--- src/rtl/eth_arp_tx_if.sv ---
// Request/status and GMII TX signal bundle for the ARP reply transmitter.
// The master side is the ARP receive logic plus the PHY pins; the slave side is eth_arp_tx.
interface eth_arp_tx_if;
  logic [47:0] mac_s_addr;
  logic [31:0] ip_s_addr;
  logic [47:0] mac_d_addr;
  logic [31:0] ip_d_addr;
  logic        arp_reply_req;
  logic        busy;
  logic        tx_done;
  logic [7:0]  gmii_txd;
  logic        gmii_tx_en;
  logic        gmii_tx_er;

  modport master (
    output mac_s_addr, ip_s_addr, mac_d_addr, ip_d_addr, arp_reply_req,
    input  busy, tx_done, gmii_txd, gmii_tx_en, gmii_tx_er
  );

  modport slave (
    input  mac_s_addr, ip_s_addr, mac_d_addr, ip_d_addr, arp_reply_req,
    output busy, tx_done, gmii_txd, gmii_tx_en, gmii_tx_er
  );
endinterface

--- src/rtl/eth_arp_tx.sv ---
// GMII ARP reply transmitter: preamble/SFD, Ethernet + ARP header, zero pad,
// CRC-32 FCS and an enforced inter-frame gap. All outputs are registered.
module eth_arp_tx #(
  parameter int unsigned PREAMBLE_LEN = 7,
  parameter int unsigned IFG_CYCLES   = 12
) (
  input  logic         aclk,
  input  logic         areset,
  eth_arp_tx_if.slave  arp
);

  typedef enum logic [2:0] {IDLE, PREAMBLE, HEADER, PAD, FCS, IFG} state_t;

  state_t      state_q;
  logic [5:0]  cnt_q;
  logic [7:0]  ifg_q;
  logic [31:0] crc_q;
  logic [47:0] mac_s_q, mac_d_q;
  logic [31:0] ip_s_q, ip_d_q;
  logic [7:0]  txd_q;
  logic        tx_en_q, busy_q, done_q;

  logic [41:0][7:0] hdr_b;
  logic [5:0]  hdr_idx;
  logic [7:0]  hdr_byte_d, fcs_byte_d;
  logic [31:0] crc_hdr_d, crc_pad_d, fcs_d;

  function automatic logic [31:0] crc_upd(input logic [31:0] c, input logic [7:0] b);
    logic [31:0] r;
    r = c ^ {24'd0, b};
    for (int unsigned k = 0; k < 8; k++)
      r = r[0] ? ((r >> 1) ^ 32'hEDB88320) : (r >> 1);
    return r;
  endfunction

  // Each cycle the byte being loaded into txd_q is also folded into the CRC,
  // so crc_q always covers every HEADER/PAD byte already presented.
  always_comb begin
    hdr_b = {mac_d_q, mac_s_q, 16'h0806, 16'h0001, 16'h0800, 8'h06, 8'h04,
             16'h0002, mac_s_q, ip_s_q, mac_d_q, ip_d_q};
    hdr_idx = '0;
    if (state_q == HEADER && cnt_q != 6'd41)
      hdr_idx = cnt_q + 6'd1;
    hdr_byte_d = hdr_b[6'd41 - hdr_idx];
    crc_hdr_d  = crc_upd(crc_q, hdr_byte_d);
    crc_pad_d  = crc_upd(crc_q, 8'h00);
    fcs_d      = ~crc_q;
    case (cnt_q[1:0])
      2'd0:    fcs_byte_d = fcs_d[15:8];
      2'd1:    fcs_byte_d = fcs_d[23:16];
      default: fcs_byte_d = fcs_d[31:24];
    endcase
  end

  always_ff @(posedge aclk or posedge areset) begin
    if (areset) begin
      state_q <= IDLE;
      cnt_q   <= '0;
      ifg_q   <= '0;
      crc_q   <= '0;
      mac_s_q <= '0;
      mac_d_q <= '0;
      ip_s_q  <= '0;
      ip_d_q  <= '0;
      txd_q   <= '0;
      tx_en_q <= 1'b0;
      busy_q  <= 1'b0;
      done_q  <= 1'b0;
    end else begin
      done_q <= 1'b0;
      unique case (state_q)
        IDLE: begin
          if (arp.arp_reply_req) begin
            mac_s_q <= arp.mac_s_addr;
            ip_s_q  <= arp.ip_s_addr;
            mac_d_q <= arp.mac_d_addr;
            ip_d_q  <= arp.ip_d_addr;
            state_q <= PREAMBLE;
            cnt_q   <= '0;
            txd_q   <= 8'h55;
            tx_en_q <= 1'b1;
            busy_q  <= 1'b1;
          end
        end
        PREAMBLE: begin
          if (cnt_q < 6'(PREAMBLE_LEN - 1)) begin
            cnt_q <= cnt_q + 6'd1;
            txd_q <= 8'h55;
          end else if (cnt_q == 6'(PREAMBLE_LEN - 1)) begin
            cnt_q <= cnt_q + 6'd1;
            txd_q <= 8'hD5;
            crc_q <= '1;
          end else begin
            state_q <= HEADER;
            cnt_q   <= '0;
            txd_q   <= hdr_byte_d;
            crc_q   <= crc_hdr_d;
          end
        end
        HEADER: begin
          if (cnt_q < 6'd41) begin
            cnt_q <= cnt_q + 6'd1;
            txd_q <= hdr_byte_d;
            crc_q <= crc_hdr_d;
          end else begin
            state_q <= PAD;
            cnt_q   <= '0;
            txd_q   <= 8'h00;
            crc_q   <= crc_pad_d;
          end
        end
        PAD: begin
          if (cnt_q < 6'd17) begin
            cnt_q <= cnt_q + 6'd1;
            txd_q <= 8'h00;
            crc_q <= crc_pad_d;
          end else begin
            state_q <= FCS;
            cnt_q   <= '0;
            txd_q   <= fcs_d[7:0];
          end
        end
        FCS: begin
          if (cnt_q < 6'd3) begin
            cnt_q <= cnt_q + 6'd1;
            txd_q <= fcs_byte_d;
          end else begin
            state_q <= IFG;
            cnt_q   <= '0;
            ifg_q   <= '0;
            txd_q   <= 8'h00;
            tx_en_q <= 1'b0;
            done_q  <= 1'b1;
          end
        end
        IFG: begin
          if (ifg_q == 8'(IFG_CYCLES - 1)) begin
            state_q <= IDLE;
            ifg_q   <= '0;
            busy_q  <= 1'b0;
          end else begin
            ifg_q <= ifg_q + 8'd1;
          end
        end
        default: state_q <= IDLE;
      endcase
    end
  end

  assign arp.gmii_txd   = txd_q;
  assign arp.gmii_tx_en = tx_en_q;
  assign arp.gmii_tx_er = 1'b0;
  assign arp.busy       = busy_q;
  assign arp.tx_done    = done_q;

endmodule

--- src/flat_wrapper.sv ---
// flat-port wrapper written by rule: the top's interface ports become plain ports
module eth_arp_tx_flat 
#(
  parameter int unsigned PREAMBLE_LEN = 7,
  parameter int unsigned IFG_CYCLES   = 12
)
  (aclk, areset, arp_mac_s_addr, arp_ip_s_addr, arp_mac_d_addr, arp_ip_d_addr, arp_arp_reply_req, arp_busy, arp_tx_done, arp_gmii_txd, arp_gmii_tx_en, arp_gmii_tx_er);
  eth_arp_tx_if arp_i ();
  input  logic aclk;
  input  logic areset;
  input wire logic [$bits(arp_i.mac_s_addr)-1:0] arp_mac_s_addr;
  input wire logic [$bits(arp_i.ip_s_addr)-1:0] arp_ip_s_addr;
  input wire logic [$bits(arp_i.mac_d_addr)-1:0] arp_mac_d_addr;
  input wire logic [$bits(arp_i.ip_d_addr)-1:0] arp_ip_d_addr;
  input wire logic [$bits(arp_i.arp_reply_req)-1:0] arp_arp_reply_req;
  output wire logic [$bits(arp_i.busy)-1:0] arp_busy;
  output wire logic [$bits(arp_i.tx_done)-1:0] arp_tx_done;
  output wire logic [$bits(arp_i.gmii_txd)-1:0] arp_gmii_txd;
  output wire logic [$bits(arp_i.gmii_tx_en)-1:0] arp_gmii_tx_en;
  output wire logic [$bits(arp_i.gmii_tx_er)-1:0] arp_gmii_tx_er;
  assign arp_i.mac_s_addr = arp_mac_s_addr;
  assign arp_i.ip_s_addr = arp_ip_s_addr;
  assign arp_i.mac_d_addr = arp_mac_d_addr;
  assign arp_i.ip_d_addr = arp_ip_d_addr;
  assign arp_i.arp_reply_req = arp_arp_reply_req;
  assign arp_busy = arp_i.busy;
  assign arp_tx_done = arp_i.tx_done;
  assign arp_gmii_txd = arp_i.gmii_txd;
  assign arp_gmii_tx_en = arp_i.gmii_tx_en;
  assign arp_gmii_tx_er = arp_i.gmii_tx_er;
  eth_arp_tx #(.PREAMBLE_LEN(PREAMBLE_LEN), .IFG_CYCLES(IFG_CYCLES)) u_core (.aclk(aclk), .areset(areset), .arp(arp_i));
endmodule
--- config.mk ---
export PLATFORM = asap7
export DESIGN_NAME = eth_arp_tx_flat
export DESIGN_NICKNAME = d
export VERILOG_FILES = /design/src/rtl/eth_arp_tx_if.sv /design/src/rtl/eth_arp_tx.sv /design/src/flat_wrapper.sv
export SDC_FILE = /design/constraint.sdc
export NUM_CORES = 1
export LEC_CHECK = 0
export ABC_AREA = 0
export BUFFER_PORTS_ARGS = -buffer_cell BUFx4_ASAP7_75t_R
export CORE_AREA = 1 1 24.1 33.5
export CORNER = BC
export DETAILED_ROUTE_END_ITERATION = 6
export DIE_AREA = 0 0 25.1 34.5
export GPL_TIMING_DRIVEN = 1
export SLEW_MARGIN = 20
export SYNTH_ARGS = -nofsm -noshare
export SYNTH_HDL_FRONTEND = slang
export SYNTH_SLANG_ARGS = --single-unit
--- constraint.sdc ---
# times in ps, capacitances in fF
create_clock -name aclk -period 480 [get_ports aclk]
set_input_delay 72 -clock aclk [delete_from_list [all_inputs] [get_ports aclk]]
set_output_delay 72 -clock aclk [all_outputs]
set_load 0.5 [all_outputs]
# After elaboration in Yosys (flattened, before gate mapping)
# Index checks and enable logic that the tools add are counted.
[classes]
add_sub_neg = 3
multipliers = 0
div = 0
n_lt_le_gt_ge = 5
eq_ne = 17
shifts = 0
mux = 57
bitwise = 18
n_reduce_logical = 15
[ops]
columns = ["operator", "n"]
rows = [
  ["2-to-1 mux 32 bit", 20],
  ["NOT 13 -> 14 bit", 16],
  ["one-hot mux 32 bit (3 select lines)", 1],
  ["2-to-1 mux 8 bit", 9],
  ["binary-select mux 8 bit (select 6 bit)", 1],
  ["2-to-1 mux 6 bit", 7],
  ["one-hot mux 8 bit (5 select lines)", 1],
  ["NOT 32 bit", 1],
  ["one-hot mux 8 bit (2 select lines)", 2],
  ["XOR 32 x 8 -> 32 bit", 1],
  ["one-hot mux 6 bit (5 select lines)", 1],
  ["2-to-1 mux 3 bit", 7],
  ["one-hot mux 3 bit (6 select lines)", 1],
  ["inequality test 2 bit (second input constant)", 6],
  ["AND reduction 3 bit", 3],
  ["adder 8 x 1 -> 8 bit (second input constant)", 1],
  ["equality test 8 x 4 -> 1 bit (second input constant)", 1],
  ["less-than comparator 6 x 7 -> 1 bit (second input constant)", 1],
  ["AND reduction 7 bit", 1],
  ["adder 6 x 1 -> 6 bit (second input constant)", 1],
  ["equality test 3 x 2 -> 1 bit (second input constant)", 2],
  ["equality test 3 bit (second input constant)", 2],
  ["equality test 6 x 3 -> 1 bit (second input constant)", 1],
  ["less-than comparator 6 x 2 -> 1 bit (second input constant)", 1],
  ["17 further kinds", 27],
]
[word_totals]
ff_bits = 220
latchBits = 0
mem_bits_rw = 0
rom_bits = 0
in_bits = 163
output_inout_bits = 12
wordCells = 127
n_memories = 0

# Longest topological paths before layout
# Gate-level depths: netlist (run 1).
[depth]
word_depth = 26
depth_mapped = 18
mapped_depth_nobuf = 14

# Worst setup path after synthesis (run 1)
# Ideal clock, no wire load.
[synth_path]
path_type = "reg2reg"
from = "register u_core.cnt_q[2]"
to = "register u_core.crc_q[20]"
setup_ps = 14.7
arrival_ps = 421.7
t_required_ps = 465.3
slack_ps = 43.6
path_stages_with_launch = 16
n_path_buf = 1
synth_period_minus_slack_ps = 436.4
cell_sequence = "DFFASRHQNx1 -> INVx1 -> XNOR2x2 -> OR3x1 -> BUFx2 -> OA211x2 -> OA21x2 -> OR5x1 -> OA211x2 -> XNOR2x1 -> XNOR2x1 -> XOR2x1 -> XNOR2x1 -> XNOR2x1 -> OA21x2 -> OA31x2"
[synth_via]
elab_chain_cells = 23
elab_cells_between_ends = 33
classes_between = "add/sub (2); order compare (3); eq/ne (4); mux (15); bitwise (7); reduce/logical (2)"
[synth_lines]
columns = ["item", "line", "rtl"]
rows = [
  ["start, declared", "eth_arp_tx.sv:15", "logic [5:0] cnt_q;"],
  ["start signal, assigned", "eth_arp_tx.sv:87", "cnt_q <= cnt_q + 6'd1;"],
  ["start signal, assigned", "eth_arp_tx.sv:90", "cnt_q <= cnt_q + 6'd1;"],
  ["start signal, assigned", "eth_arp_tx.sv:102", "cnt_q <= cnt_q + 6'd1;"],
  ["branches (longest 23 deep; another with adder 6 x 1 -> 6 bit)", "--", ""],
  ["end signal, assigned", "eth_arp_tx.sv:97", "crc_q <= crc_hdr_d;"],
  ["end signal, assigned", "eth_arp_tx.sv:104", "crc_q <= crc_hdr_d;"],
  ["end signal, assigned", "eth_arp_tx.sv:109", "crc_q <= crc_pad_d;"],
  ["end, declared", "eth_arp_tx.sv:17", "logic [31:0] crc_q;"],
]
# Parallel ways; which one is timed is not known. The select of a mux whose other input is x is not followed.
# A chain may end at the register's enable or synchronous reset.

# Worst setup path after layout (run 1)
[layout_path]
from = "register u_core.cnt_q[0]"
to = "register u_core.crc_q[18]"
[layout_via]
elab_chain_cells = 22
elab_cells_between_ends = 32
classes_between = "add/sub (2); order compare (3); eq/ne (4); mux (15); bitwise (6); reduce/logical (2)"
[layout_lines]
columns = ["item"]
rows = [
  ["branches (longest 22 deep; another with adder 6 x 1 -> 6 bit)"],
]
# Parallel ways; which one is timed is not known. The select of a mux whose other input is x is not followed.

==> results of run 1 <==
## repair_timing
item	CTS	global route
hold buffers	0	0
setup endpoints to repair	0	2
gates resized for setup	0	1
## final cells by class
| class | instances | area, sq um |
|---|---|---|
| Fill cell | 3432 | 490 |
| Sequential cell | 220 | 83.4 |
| Inverter | 62 | 2.76 |
| Clock inverter | 1 | 0.0729 |
| Timing Repair Buffer | 236 | 24.2 |
| Clock buffer | 19 | 4.64 |
| Tie cell | 221 | 9.67 |
| Tap cell | 240 | 7.00 |
| Multi-Input combinational cell | 1131 | 126 |
## synthesized netlist by cell type, types with 18 or more instances
| cell | instances |
|---|---|
| AND2x2 | 66 |
| AND3x1 | 21 |
| AND4x1 | 53 |
| AO21x1 | 121 |
| AO221x1 | 21 |
| AOI21x1 | 20 |
| BUFx2 | 103 |
| DFFASRHQNx1 | 220 |
| INVx1 | 62 |
| NAND2x1 | 198 |
| NOR2x1 | 18 |
| OA211x2 | 39 |
| OA21x2 | 227 |
| OAI21x1 | 24 |
| OR2x2 | 19 |
| OR3x1 | 35 |
| XNOR2x2 | 111 |
| XOR2x2 | 23 |
## final timing paths
kind	from	endpoint	depth (start not counted)
min in group asynchronous	areset	u_core.ip_d_q[18]$_DFFE_PP0P_	2
worst max-delay path	u_core.cnt_q[0]$_DFFE_PP0P_	u_core.crc_q[18]$_DFFE_PP0P_	16
worst min-delay path	arp_ip_d_addr[18]	u_core.ip_d_q[18]$_DFFE_PP0P_	2
worst max register to register	u_core.cnt_q[0]$_DFFE_PP0P_	u_core.crc_q[18]$_DFFE_PP0P_	16
max in group asynchronous	areset	u_core.mac_d_q[36]$_DFFE_PP0P_	3
worst min register to register	u_core.arp.gmii_txd[3]$_DFFE_PP0P_	u_core.arp.gmii_txd[3]$_DFFE_PP0P_	1
## sequential cells by signal, summed over array words and instances, names as in the netlist
register / cells
u_core.arp.busy: 1
u_core.ip_d_q: 32
u_core.arp.tx_done: 1
u_core.cnt_q: 6
u_core.arp.gmii_tx_en: 1
u_core.mac_d_q: 48
u_core.mac_s_q: 48
u_core.ifg_q: 8
u_core.state_q: 3
u_core.arp.gmii_txd: 8
u_core.crc_q: 32
u_core.ip_s_q: 32
## stage by stage
stage          cells  hold slack (ps)  setup slack [ps]  cell area (sq um)  utilization
6_report        2130             26.0              6.83                257        0.345
5_1_grt         2130             22.3             0.219                257        0.345
4_1_cts         2130             20.9              12.9                257        0.345
3_5_place_dp    2110             42.4              18.2                253        0.338
3_3_place_gp    2110             42.2              17.7                253        0.338
2_1_floorplan   1762             37.3              43.6                232            -
## logic make-up (layout without fill, tap and decap cells)
logic type / after synthesis / after routing
other: 2 / 221
AO/OA/AOI/OAI: 543 / 543
XOR/XNOR: 147 / 147
flip-flops: 220 / 220
AND/OR/NAND/NOR: 439 / 439
buffers and inverters: 190 / 318
adder cells (fa/ha/maj): 2 / 2
## worst max-delay path: stages, from the launching register on
cell	delay, ps
DFFASRHQNx1	49
BUFx6f	20
XOR2x1	24
AND3x1	24
BUFx3	26
AO221x1	29
OA21x2	20
OA222x2	26
OA211x2	20
OA21x2	21
XNOR2x2	35
XNOR2x2	31
XNOR2x2	31
XNOR2x1	18
AO21x1	15
OA211x2	28
AOI21x1	9
## metal layers
layer	GRT usage	vias to the layer above	wire [microns]
M1	-	5852	-
M3	0.191	954	3320
M6	0	4	0
M7	0.00141	-	14
M5	0.0270	4	293
M2	0.180	9441	2200
M4	0.0164	188	456
==> impl_metrics.toml, run 1 <==
[synthesis]
seq_area_frac_synth = 0.376
synth_top_area_share = 0.376
netlist_instances = 1543
synth_comb_area_leader = "compound AO/OA/AOI/OAI gates"
yosysUniqueCellTypes = 46
synth_compound_area_frac = 0.277
avgSynthCellArea_sq_um = 0.144
synth-simple-area-share = 0.182
async_flop_share = 1.00
ys.flop_type = "DFFASRHQNx1"
netlist_area_sq_um = 222
yosys.area_share.xor_xnor = 0.107
synth_area_leaders = "DFFASRHQNx1, OA21x2, XNOR2x2, NAND2x1, AO21x1"
synth_adder_area_share = 0.00118
synth_seq_cells = 220
ys_warn_count = 1
yosys.area.top_type = "DFFASRHQNx1"

[timing]
worst_pin_slew_ps = 189
finClkSkew_ps = 6.48
clock.fmax_mhz = 2110
hold_viol_final = 0
finalCritPeriodShare = 0.986
min_period_ps = 473
setup_viol = 0
maxSlewHeadroom = 0.409
rsz0062_at_grt = "no"
slew_violations = 0
setup_tns_ps = 0

[die]
chipHeight_microns = 34.5
fp.coreArea_sq_um = 747
die_area_sq_um = 866
die_x_microns = 25.1
row_count = 120
io_pins = 175
initial_core_util = 0.297

[route]
drt_iter0_markers = 405
drt_first_pass_iters = 5
postRouteAntennaNets = 0
vias = 16400
viasPerCell = 7.72
wl_per_cell_microns = 2.95
drt_wl_total_microns = 6290
drc_errors = 0

[layout]
final_common_cell = "OA21x2"
antennaDiodeCount = 0
drive_above_1_share = 0.416
nets = 2048
areaGrowthSynthToFinish_pct = 16.0
final_cell_mix = "OA21x2, DFFASRHQNx1, TIEHIx1, NAND2x1, BUFx4"

[worst_setup_path]
start_kind = "flop"
crit_required_ps = 525
cp.arrival_ps = 518
path_class = "reg2reg"
end_kind = "flop"
r2r_setup_slack_ps = 7
crit_fanout = 26

[global_route]
grt_remaining_overflow = 0
track_usage = 0.0857
grt_pass1_wl_microns = 9250
grt_max_degree = 78
grt_pass1_vias = 14900

[place]
io_buffers = 173
dp_hpwl_microns = 4800
place.gp.congestion = 0.606

[clock_network]
cts_setup_buffers = 0
cts_buffer_depth = 3
clkSinkCount = 220
clkLatencyLatePin_ps = 64
clk_pin_slew_ps = 17
cts_tree = "built"
cts-root-buf = "BUFx8"
cts_max_level = 1
cts_made_buffers = 13

[hold_path]
hp-class = "in2reg"

[status]
status = "finished, final reports clean"

[run]
maxCapViolations = 0
Power of run 1 is not shown: default switching activity piles up to over one toggle a cycle in this logic, so the estimate is an artifact.
==> run 2, diff against run 1 <==
Settings changed: RECOVER_POWER from default to 25.
==> impl_metrics.toml, run 2 (synthesized netlist as in run 1, its figures left out) <==
[worst_setup_path]
endpoint = "u_core.crc_q[18]$_DFFE_PP0P_"
ff2ff_path_depth = 16
path_class = "reg2reg"
crit_required_ps = 525
crit_path_top_delay_cell = "DFFASRHQNx1"
cpPeakStageDelay_ps = 49
crit_chain = "BUFx6f, XOR2x1, AND3x1, BUFx3, AO221x1, OA21x2, OA222x2, OA211x2, OA21x2, XNOR2x2, XNOR2x2, XNOR2x2, XNOR2x1, AO21x1, OA211x2, AOI21x1"
cp.arrival_ps = 519
path_common_cell = "XNOR2x2"
r2r_setup_slack_ps = 6
critPathLaunch = "u_core.cnt_q[0]$_DFFE_PP0P_"
end_kind = "flop"
start_kind = "flop"
r2r-start = "u_core.cnt_q[0]$_DFFE_PP0P_"
r2r-end = "u_core.crc_q[18]$_DFFE_PP0P_"
crit_fanout = 26

[clock_network]
clkLatencyLatePin_ps = 64
cts-root-buf = "BUFx8"
cts_tree = "built"
cts_setup_buffers = 0
cts_max_level = 1
clk_pin_slew_ps = 18
clkSinkCount = 220
cts_buffer_depth = 3
cts_made_buffers = 13

[route]
drt_wl_total_microns = 6280
viasPerCell = 7.72
vias = 16400
drt_first_pass_iters = 4
drt_iter0_markers = 372
drc_errors = 0
wl_per_cell_microns = 2.95
postRouteAntennaNets = 0

[layout]
final_common_cell = "OA21x2"
reg_top3 = "u_core.mac_d_q x48, u_core.mac_s_q x48"
antennaDiodeCount = 0
final_cell_mix = "OA21x2, DFFASRHQNx1, TIEHIx1, NAND2x1, BUFx4"
areaGrowthSynthToFinish_pct = 15.9
nets = 2048
drive_above_1_share = 0.415

[die]
io_pins = 175
die_area_sq_um = 866
row_count = 120
fp.coreArea_sq_um = 747
chipHeight_microns = 34.5
die_x_microns = 25.1
initial_core_util = 0.297

[hold_path]
hp-class = "in2reg"

[timing]
clock.fmax_mhz = 2110
rsz0062_at_grt = "no"
min_period_ps = 474
finClkSkew_ps = 6.74
setup_viol = 0
setup_tns_ps = 0
slew_violations = 78
finalCritPeriodShare = 0.988
worst_pin_slew_ps = 517
maxSlewHeadroom = -0.614
hold_viol_final = 0

[status]
status = "complete, but fails checks"
violations = "max-capacitance violations, max-slew violations"

[global_route]
grt_pass1_wl_microns = 9250
grt_max_degree = 78
grt_remaining_overflow = 0
track_usage = 0.0857
grt_pass1_vias = 14900

[place]
dp_hpwl_microns = 4800
place.gp.congestion = 0.606
io_buffers = 173

[run]
maxCapViolations = 1
run 2: cell count changes in the layout (fill, tap and decap cells not counted):
cell and delta:
INVx4 -1, BUFx6f -2, BUFx2 +3, INVx1 +1
BUFx3 -1
run 2: worst max-delay path: cells and delay by family (launching register included):
kind / cells / cell delay [ps]
AO/OA/AOI/OAI: 8 / 169
buffers and inverters: 2 / 46
XOR/XNOR: 5 / 138
AND/OR/NAND/NOR: 1 / 24
flip-flops: 1 / 49
run 2: area by class of cell:
type / instances / area, sq um
fill: 3435 / 490
multi-input combinational: 1131 / 126
sequential: 220 / 83.4
timing repair buffer: 236 / 24.0
tie: 221 / 9.67
tap: 240 / 7.00
clock buffer: 19 / 4.64
inverter: 62 / 2.71
clock inverter: 1 / 0.0729
run 2: worst min-delay path by stage:
stage,startpoint,to,slack (ps),depth (start not counted)
global route,arp_ip_s_addr[0],u_core.ip_s_q[0]$_DFFE_PP0P_,22,2
detailed placement,u_core.arp.gmii_txd[5]$_DFFE_PP0P_,u_core.arp.gmii_txd[5]$_DFFE_PP0P_,42,1
CTS,arp_ip_s_addr[0],u_core.ip_s_q[0]$_DFFE_PP0P_,21,2
floorplan,u_core.arp.busy$_DFFE_PP0P_,u_core.arp.busy$_DFFE_PP0P_,37,1
global placement,u_core.arp.gmii_txd[3]$_DFFE_PP0P_,u_core.arp.gmii_txd[3]$_DFFE_PP0P_,42,1
finish,arp_mac_s_addr[34],u_core.mac_s_q[34]$_DFFE_PP0P_,26,2
run 2: routing by layer:
layer / vias to the layer above / global-route usage / wire length [microns] / part of all wire
M1: 5850 / - / - / -
M2: 9439 / 0.180 / 2200 / 0.35
M3: 958 / 0.191 / 3320 / 0.53
M4: 184 / 0.0164 / 451 / 0.072
M5: 2 / 0.0270 / 296 / 0.047
M6: 2 / 0 / 0 / 0
M7: - / 0.00141 / 12 / 0.0019
run 2: stage by stage:
stage,hold slack (ps),std cells,util,cell area (sq um),worst slack (ps)
after floorplan,37.3,1762,-,232,43.6
after detailed placement,42.4,2110,0.338,253,18.2
after global routing,22.3,2130,0.344,257,0.219
after CTS,20.9,2130,0.345,257,12.9
after global placement,42.2,2110,0.338,253,17.7
final,26.0,2130,0.344,257,5.64
run 2: repair_timing:
item	in CTS	in global routing
hold buffers	0	0
endpoints found under the setup margin	0	2
gates resized for setup	0	1
Power of run 2 is left out for the same reason.
==> run 3, diff against run 2 <==
Settings changed: SKIP_CTS_REPAIR_TIMING from default to 1.
Clock period 480 ps to 530 ps, I/O delays scaled along.
==> impl_metrics.toml, run 3 (synthesized netlist as in run 1, its figures left out) <==
[clock_network]
cts-root-buf = "BUFx8"
clkLatencyLatePin_ps = 65
cts_tree = "built"
cts_made_buffers = 13
cts_buffer_depth = 3
clkSinkCount = 220
cts_max_level = 1
clk_pin_slew_ps = 18

[timing]
maxSlewHeadroom = -0.451
clock.fmax_mhz = 1970
finClkSkew_ps = 6.45
worst_pin_slew_ps = 464
min_period_ps = 508
finalCritPeriodShare = 0.958
rsz0062_at_grt = "no"
setup_viol = 0
slew_violations = 65
setup_tns_ps = 0
hold_viol_final = 0

[worst_setup_path]
start_kind = "flop"
end_kind = "flop"
cp.arrival_ps = 556
crit_required_ps = 578
crit_fanout = 24
path_class = "reg2reg"

[layout]
final_common_cell = "OA21x2"
fin_util = 0.341
reg_top3 = "u_core.mac_d_q x48, u_core.mac_s_q x48"
multi_input_area_sq_um = 126
antennaDiodeCount = 0
nets = 2025
fill_cells = 3457
areaGrowthSynthToFinish_pct = 14.7
final_cell_mix = "OA21x2, DFFASRHQNx1, TIEHIx1, NAND2x1, BUFx4"
final_area_sq_um = 255
regArea_sq_um = 83.4
drive_above_1_share = 0.408

[run]
maxCapViolations = 1

[route]
drt_iter0_markers = 481
drt_wl_total_microns = 6380
postRouteAntennaNets = 0
wl_per_cell_microns = 3.03
vias = 16500
drt_first_pass_iters = 5
viasPerCell = 7.85
drc_errors = 0

[global_route]
grt_pass1_wl_microns = 9310
track_usage = 0.0865
grt_remaining_overflow = 0
grt_max_degree = 74
grt_pass1_vias = 14900

[die]
fp.coreArea_sq_um = 747
chipHeight_microns = 34.5
die_area_sq_um = 866
initial_core_util = 0.297
die_x_microns = 25.1
io_pins = 175
row_count = 120

[hold_path]
hp-class = "in2reg"

[place]
io_buffers = 173
place.gp.congestion = 0.603
place_area_sq_um = 250
dp_hpwl_microns = 4850

[status]
status = "complete, but fails checks"
violations = "max-capacitance violations, max-slew violations"
run 3: changes by cell type in the layout (fill, tap and decap cells not counted), moves of 2 or more:
cell,before,now
BUFx6f,15,8
BUFx8,6,3
BUFx3,45,30
INVx4,0,2
run 3: area by class of cell:
type / instances / area share
multi-input combinational: 1131 / 0.494
sequential: 220 / 0.327
timing repair buffer: 213 / 0.0848
tie: 221 / 0.0380
tap: 240 / 0.0275
clock buffer: 15 / 0.0152
inverter: 62 / 0.0106
clock inverter: 5 / 0.00263
run 3: routing by layer:
metal	wire length [microns]	vias up	share of wire	global-route usage
M4	498	212	0.078	0.0186
M3	3370	1040	0.53	0.191
M1	-	5813	-	-
M5	364	0	0.057	0.0325
M6	0	0	0	0
M2	2150	9472	0.34	0.177
M7	0	-	0	0
run 3: final timing paths:
| kind | endpoint | slack (ps) | cells after the start | from |
|---|---|---|---|---|
| setup reg to reg | u_core.crc_q[23]$_DFFE_PP0P_ | 22 | 16 | u_core.cnt_q[1]$_DFFE_PP0P_ |
| setup / recovery | u_core.crc_q[23]$_DFFE_PP0P_ | 22 | 16 | u_core.cnt_q[1]$_DFFE_PP0P_ |
| min in group asynchronous | u_core.ip_d_q[13]$_DFFE_PP0P_ | 135 | 2 | areset |
| max in group asynchronous | u_core.mac_d_q[35]$_DFFE_PP0P_ | 194 | 3 | areset |
| hold / removal | u_core.mac_d_q[7]$_DFFE_PP0P_ | 33 | 2 | arp_mac_d_addr[7] |
| hold reg to reg | u_core.arp.gmii_txd[3]$_DFFE_PP0P_ | 41 | 1 | u_core.arp.gmii_txd[3]$_DFFE_PP0P_ |
run 3: worst max-delay path: stages (launching register included):
cell and delay (ps):
DFFASRHQNx1 67, BUFx3 27, NAND2x1 8, OR4x1 30, BUFx3 28, NAND2x2 30
NOR3x1 34, OA211x2 43, OR4x1 34, AOI221x1 15, XNOR2x2 37, XNOR2x1 25
XOR2x1 25, XNOR2x1 21, XNOR2x1 20, OA21x2 19, OA31x2 21
run 3: through the flow:
step,setup slack (ps),instances,hold WS (ps)
2_1_floorplan,33.3,1762,37.3
3_3_place_gp,37.8,2087,42.2
3_5_place_dp,34.3,2087,41.5
4_1_cts,29.7,2107,29.1
5_1_grt,11.6,2107,28.4
6_report,22.0,2107,32.6
Power of run 3 is left out for the same reason.
